[src/rtl/cam_stream_pkg.sv]
// Shared definitions for the CAM kernel p0 stream: op encoding, header bit positions, header layout.
// The CAM kernel's input decoder imports this package too, so both ends agree on the header format.
package cam_stream_pkg;

  typedef enum logic [1:0] {
    CAM_OP_LOAD   = 2'b01,
    CAM_OP_SEARCH = 2'b10
  } cam_op_e;

  localparam int COUNT_LSB = 512;
  localparam int LAST_BIT  = 517;
  localparam int OP_LSB    = 518;
  localparam int CNT_W     = 5;
  localparam int HDR_W     = 8;

  // The header occupies the top 8 bits of the word: {op, last, count}
  typedef struct packed {
    cam_op_e          op;
    logic             last;
    logic [CNT_W-1:0] count;
  } hdr_t;

  function automatic cam_op_e op_from_user(input logic user);
    return user ? CAM_OP_SEARCH : CAM_OP_LOAD;
  endfunction

endpackage

[src/rtl/cam_stream_out_reg.sv]
// Single-entry AXI-Stream output register holding one packed word; a new word can load while the old one drains.
// Data and valid are held while the consumer stalls; free_o tells the packer when a load is allowed.
module cam_stream_out_reg #(
  parameter int W = 520
) (
  input  logic         clk_i,
  input  logic         rst_ni,
  input  logic         load_i,
  input  logic [W-1:0] dat_i,
  input  logic         rdy_i,
  output logic         vld_o,
  output logic [W-1:0] dat_o,
  output logic         free_o
);

  logic         vld_q;
  logic [W-1:0] dat_q;

  assign free_o = !vld_q || rdy_i;
  assign vld_o  = vld_q;
  assign dat_o  = dat_q;

  always_ff @(posedge clk_i) begin
    if (!rst_ni) begin
      vld_q <= 1'b0;
      dat_q <= '0;
    end else if (load_i) begin
      vld_q <= 1'b1;
      dat_q <= dat_i;
    end else if (rdy_i) begin
      vld_q <= 1'b0;
    end
  end

endmodule

[src/rtl/cam_stream_packer.sv]
// Packs 32-bit LOAD/SEARCH vertex IDs into 520-bit CAM words; CAM_PACK_TIMEOUT_EN adds an idle flush of partial packs.
// Word valid one cycle after its last beat; s_TREADY drops while a completed pack waits for the output register.
module cam_stream_packer
  import cam_stream_pkg::*;
#(
  parameter int C_DATA_WIDTH   = 520,
  parameter int ELEM_WIDTH     = 32,
  parameter int LANES          = 16,
  parameter int TIMEOUT_CYCLES = 64
) (
  input  logic                    ap_clk,
  input  logic                    ap_rst_n,
  input  logic [ELEM_WIDTH-1:0]   s_TDATA,
  input  logic                    s_TVALID,
  output logic                    s_TREADY,
  input  logic                    s_TLAST,
  input  logic                    s_TUSER,
  output logic [C_DATA_WIDTH-1:0] p0_TDATA,
  output logic                    p0_TVALID,
  input  logic                    p0_TREADY
);

  localparam int IDX_W = $clog2(LANES);

  if (C_DATA_WIDTH != LANES * ELEM_WIDTH + HDR_W) begin : g_bad_width
    $error("cam_stream_packer: C_DATA_WIDTH must equal LANES*ELEM_WIDTH+8");
  end
  if (LANES >= (1 << CNT_W) || TIMEOUT_CYCLES < 1) begin : g_bad_cfg
    $error("cam_stream_packer: LANES must fit the count field and TIMEOUT_CYCLES must be positive");
  end

  logic [ELEM_WIDTH-1:0] lanes_q [LANES];
  logic [ELEM_WIDTH-1:0] lanes_d [LANES];
  logic [ELEM_WIDTH-1:0] lanes_nxt [LANES];
  logic [ELEM_WIDTH-1:0] word_lanes [LANES];
  logic [CNT_W-1:0]      count_q, count_d, cnt_nxt;
  cam_op_e               op_q, op_d, beat_op;
  logic                  last_q, last_d, pending_q, pending_d;
  logic                  mismatch, accept, out_free, out_load;
  hdr_t                  out_hdr;
  logic [C_DATA_WIDTH-1:0] out_word;

`ifdef CAM_PACK_TIMEOUT_EN
  localparam int IDLE_W = (TIMEOUT_CYCLES > 1) ? $clog2(TIMEOUT_CYCLES) : 1;
  logic [IDLE_W-1:0] idle_q, idle_d;
`endif

  assign beat_op  = op_from_user(s_TUSER);
  assign mismatch = (count_q != '0) && (beat_op != op_q);
  // A mismatched beat needs the output register for the pack it closes
  assign s_TREADY = ap_rst_n && !pending_q && !(s_TVALID && mismatch && !out_free);
  assign accept   = s_TVALID && s_TREADY;

  always_comb begin
    lanes_nxt = lanes_q;
    lanes_nxt[count_q[IDX_W-1:0]] = s_TDATA;
    cnt_nxt    = count_q + CNT_W'(1);
    lanes_d    = lanes_q;
    count_d    = count_q;
    op_d       = op_q;
    last_d     = last_q;
    pending_d  = pending_q;
    word_lanes = lanes_q;
    out_hdr    = '{op: op_q, last: last_q, count: count_q};
    out_load   = 1'b0;
`ifdef CAM_PACK_TIMEOUT_EN
    idle_d     = idle_q;
`endif
    if (pending_q) begin
      if (out_free) begin
        out_load  = 1'b1;
        pending_d = 1'b0;
        count_d   = '0;
        lanes_d   = '{default: '0};
      end
    end else if (accept) begin
`ifdef CAM_PACK_TIMEOUT_EN
      idle_d = '0;
`endif
      if (mismatch) begin
        out_load     = 1'b1;
        out_hdr.last = 1'b0;
        lanes_d      = '{default: '0};
        lanes_d[0]   = s_TDATA;
        count_d      = CNT_W'(1);
        op_d         = beat_op;
        last_d       = s_TLAST;
        pending_d    = s_TLAST;
      end else if (cnt_nxt == CNT_W'(LANES) || s_TLAST) begin
        if (out_free) begin
          out_load   = 1'b1;
          word_lanes = lanes_nxt;
          out_hdr    = '{op: beat_op, last: s_TLAST, count: cnt_nxt};
          count_d    = '0;
          lanes_d    = '{default: '0};
        end else begin
          lanes_d   = lanes_nxt;
          count_d   = cnt_nxt;
          op_d      = beat_op;
          last_d    = s_TLAST;
          pending_d = 1'b1;
        end
      end else begin
        lanes_d = lanes_nxt;
        count_d = cnt_nxt;
        op_d    = beat_op;
      end
    end
`ifdef CAM_PACK_TIMEOUT_EN
    else if (count_q != '0) begin
      if (idle_q == IDLE_W'(TIMEOUT_CYCLES - 1)) begin
        idle_d = '0;
        if (out_free) begin
          out_load     = 1'b1;
          out_hdr.last = 1'b0;
          count_d      = '0;
          lanes_d      = '{default: '0};
        end else begin
          last_d    = 1'b0;
          pending_d = 1'b1;
        end
      end else begin
        idle_d = idle_q + IDLE_W'(1);
      end
    end
`endif
  end

  always_comb begin
    out_word = '0;
    for (int i = 0; i < LANES; i++) out_word[i*ELEM_WIDTH +: ELEM_WIDTH] = word_lanes[i];
    out_word[C_DATA_WIDTH-1 -: HDR_W] = out_hdr;
  end

  always_ff @(posedge ap_clk) begin
    if (!ap_rst_n) begin
      lanes_q   <= '{default: '0};
      count_q   <= '0;
      op_q      <= CAM_OP_LOAD;
      last_q    <= 1'b0;
      pending_q <= 1'b0;
    end else begin
      lanes_q   <= lanes_d;
      count_q   <= count_d;
      op_q      <= op_d;
      last_q    <= last_d;
      pending_q <= pending_d;
    end
  end

`ifdef CAM_PACK_TIMEOUT_EN
  always_ff @(posedge ap_clk) begin
    if (!ap_rst_n) idle_q <= '0;
    else           idle_q <= idle_d;
  end
`endif

  cam_stream_out_reg #(.W(C_DATA_WIDTH)) u_out_reg (
    .clk_i  (ap_clk),
    .rst_ni (ap_rst_n),
    .load_i (out_load),
    .dat_i  (out_word),
    .rdy_i  (p0_TREADY),
    .vld_o  (p0_TVALID),
    .dat_o  (p0_TDATA),
    .free_o (out_free)
  );

endmodule
[config.mk]
export PLATFORM = asap7
export DESIGN_NAME = cam_stream_packer
export DESIGN_NICKNAME = d
export VERILOG_FILES = /design/src/rtl/cam_stream_pkg.sv /design/src/rtl/cam_stream_out_reg.sv /design/src/rtl/cam_stream_packer.sv
export SDC_FILE = /design/constraint.sdc
export NUM_CORES = 2
export LEC_CHECK = 0
export ABC_CLOCK_PERIOD_IN_PS = 593
export BUFFER_PORTS_ARGS = -buffer_cell BUFx4_ASAP7_75t_R
export CAP_MARGIN = 10
export CORE_MARGIN = 2.5
export CORE_UTILIZATION = 35
export CORNER = WC
export DETAILED_ROUTE_END_ITERATION = 16
export MAX_ROUTING_LAYER = M5
export SYNTH_ARGS = -nofsm -noshare
export SYNTH_HDL_FRONTEND = slang
export SYNTH_SLANG_ARGS = --single-unit
[constraint.sdc]
# times in ps, capacitances in fF
create_clock -name ap_clk -period 593 [get_ports ap_clk]
set_input_delay 0 -clock ap_clk [delete_from_list [all_inputs] [get_ports ap_clk]]
set_output_delay 0 -clock ap_clk [all_outputs]
set_load 10 [all_outputs]
==> flow_summary.toml <==
[outcome]
outcome = "complete, but fails checks"
violations = "max-slew violations"

[placed_design]
io_buffers = 559
hpwl_um = 17600
gp_congestion = 0.621
post-place-ws_ps = 12.4

[timing]
worst_slack_ps = 10.4
worst_pin_slew_ps = 344
fmax_ghz = 1.72
slew_headroom_pct = -7.64
whs_ps = 17.9
setup_viol = 0
rsz0062_at_grt = "false"
period_minus_slack_ps = 583
finalHoldViolations = 0
finalCritPeriodShare_pct = 98.2
finalClockSkew_ps = 14.6
tns_ps = 0
drv_slew = 33

[grt]
grt_start_max_net_pins = 114
grt_usage_pct = 15.4
global_route.overflow_total = 0
grt_pass1_wl_um = 37300
first_global_vias = 49600

[synth]
ys_warn_count = 1
netlist_area_um2 = 763
synth.distinct_cells = 35
synth-simple-area-share_pct = 13.5
synth_compound_area_share_pct = 32.5
synth_common_cells = "OA21x2 (1376), INVx1 (1057), DFFHQNx1 (1042)"
ys_top_cells_by_area = "DFFHQNx1 (40%), OA21x2 (18%), OAI22x1 (9.2%)"
synth_top_area_share_pct = 39.8
synth_flop_cell = "DFFHQNx1"
async_flop_share_pct = 0
synthCells = 6153
yosysSeqAreaShare_pct = 39.8
syn_nets = 6191
synth_top_cell_by_area = "DFFHQNx1"
synth_xor_area_share_pct = 0.0420
ys_seq_elements = 1042
yosysMostFrequentCell = "OA21x2"
synth_comb_area_leader = "compound AO/OA/AOI/OAI gates"
synthAdderAreaFrac_pct = 0
avgSynthCellArea_um2 = 0.124

[finish]
seqCellArea_um2 = 304
nFillCells = 10300
num_antenna_cells = 0
multi_input_area_um2 = 352
drive_above_1_share_pct = 46.1
nets = 6388
synthToLayoutAreaGrowth_pct = 9.61
utilization_pct = 38.6

[critical_path]
regToRegEndpoint = "lanes_q[440]"
rr_startpoint = "count_q[0]"
cp-end-kind = "flip-flop"
cp_data_arrival_time_ps = 692
required_ps = 703
cp-endpoint = "lanes_q[440]"
cp-start-kind = "flip-flop"
r2r_cells = 8
path_class = "reg2reg"
startpoint = "count_q[0]"
critical_path_peak_fanout = 32
r2r_slack_ps = 10

[routing]
wl_per_cell_um = 4.07
m2Wirelength_um = 10800
wl_m3_um = 12600
routed_wl_um = 27800
drt-pass1-iter-count = 5
drc = 0
routed_via_density = 8.56
drt_iter0_drc = 1411
vias = 58500
wl_m4_um = 3640
postRouteAntennaNets = 0
dr.max_layer_used = "M5"

[die]
io_pins = 560
die_width_um = 51.7
core-area_mm2 = 0.00217
num_rows = 172
start_util_pct = 35.2
die_area_mm2 = 0.00267
dieHeight_um = 51.7

[clock_tree]
cts_tree = "built"
cts-root-buf = "BUFx16f"
clk_pin_slew_ps = 24
clkLatencyLatePin_ps = 138
cts_sinks = 1042
cts_max_level = 2
clk_path_buf_depth = 3
cts_buffers = 60

[min_path]
holdCritPathClass = "in2reg"
hp-start = "s_TDATA[17]"

[power_and_ir_drop]
leakage_nw = 13700
max-vdd-ir-drop_v = 0.00269
powerDensity_mw_per_mm2 = 4350

[flow_run]
cap_violations = 0
-- cells in the final DEF (no fill, tap or decap), types with 9 or more instances in the layout --
cell type and instances:
AND2x2 482, AND3x1 104, AND4x1 13, AO21x1 196
AO221x1 32, AO32x1 43, AOI211x1 11, BUFx10 9
BUFx2 157, BUFx24 59, BUFx3 56, BUFx4 563
BUFx4f 9, BUFx5 34, BUFx6f 63, DFFHQNx1 1042
INVx1 1025, INVx2 32, INVx3 10, NAND2x1 42
NOR2x1 46, OA211x2 60, OA21x2 1376, OAI22x1 479
OR3x1 12, OR4x1 397
-- power by group --
group / switching (mW) / total (mW) / internal (mW)
Clock: 0.632 / 1.56 / 0.928
Sequential: 0.00853 / 1.67 / 1.66
Combinational: 0.303 / 0.408 / 0.0942
-- cells by family (layout without fill, tap and decap cells) --
family,count (synthesis),in the layout
simple gates,1106,1106
compound gates,2212,2212
xor+xnor,2,2
flops,1042,1042
buf+inv,1791,2039
-- sequential cells by signal (all words and copies together), names as in the netlist --
| signal | cells |
|---|---|
| count_q | 5 |
| u_out_reg.vld_o | 1 |
| lanes_q | 512 |
| last_q | 1 |
| pending_q | 1 |
| op_q | 2 |
| u_out_reg.dat_o | 520 |
-- worst max-delay path: stages, from the launching register on --
cell and delay [ps]:
DFFHQNx1 95, AND4x2 69, AND2x2 49, OA31x2 66
BUFx6f 47, AND4x1 55, BUFx3 71, AND2x2 53
OA21x2 31
-- through the flow --
| step | area (um2) | instances | power, mW |
|---|---|---|---|
| after floorplan | 763 | 6153 | 2.04 |
| after global placement | 797 | 6649 | 2.12 |
| after detailed placement | 797 | 6649 | 2.12 |
| after CTS | 836 | 6831 | 3.64 |
| after global routing | 837 | 6832 | 3.70 |
| final | 837 | 6832 | 3.64 |
-- cell type report --
class / instances / area share (%)
Tap cell: 431 / 1.50
Multi-Input combinational cell: 3320 / 42.1
Timing Repair Buffer: 869 / 10.4
Sequential cell: 1042 / 36.3
Clock buffer: 88 / 3.66
Clock inverter: 25 / 0.471
Inverter: 1057 / 5.58
-- how the worst min path moves through the flow --
stage,endpoint,depth (start not counted)
finish,lanes_q[497],4
floorplan,u_out_reg.dat_o[480],2
global placement,u_out_reg.vld_o,3
detailed placement,u_out_reg.vld_o,3
global route,pending_q,5
CTS,pending_q,5
-- metal layers --
| layer | track usage [%] | vias up |
|---|---|---|
| M1 | - | 21000 |
| M2 | 27.8 | 32700 |
| M3 | 22.9 | 4279 |
| M4 | 5.27 | 547 |
| M5 | 1.98 | 0 |
| M6 | - | 0 |
| M7 | - | - |
-- what timing repair did --
action | CTS | global route
endpoints found under the setup margin | 0 | 161
setup buffers | 0 | 1
hold endpoints to repair | 407 | 0
hold buffers | 69 | 0
Power figures use the tool's default switching activity.
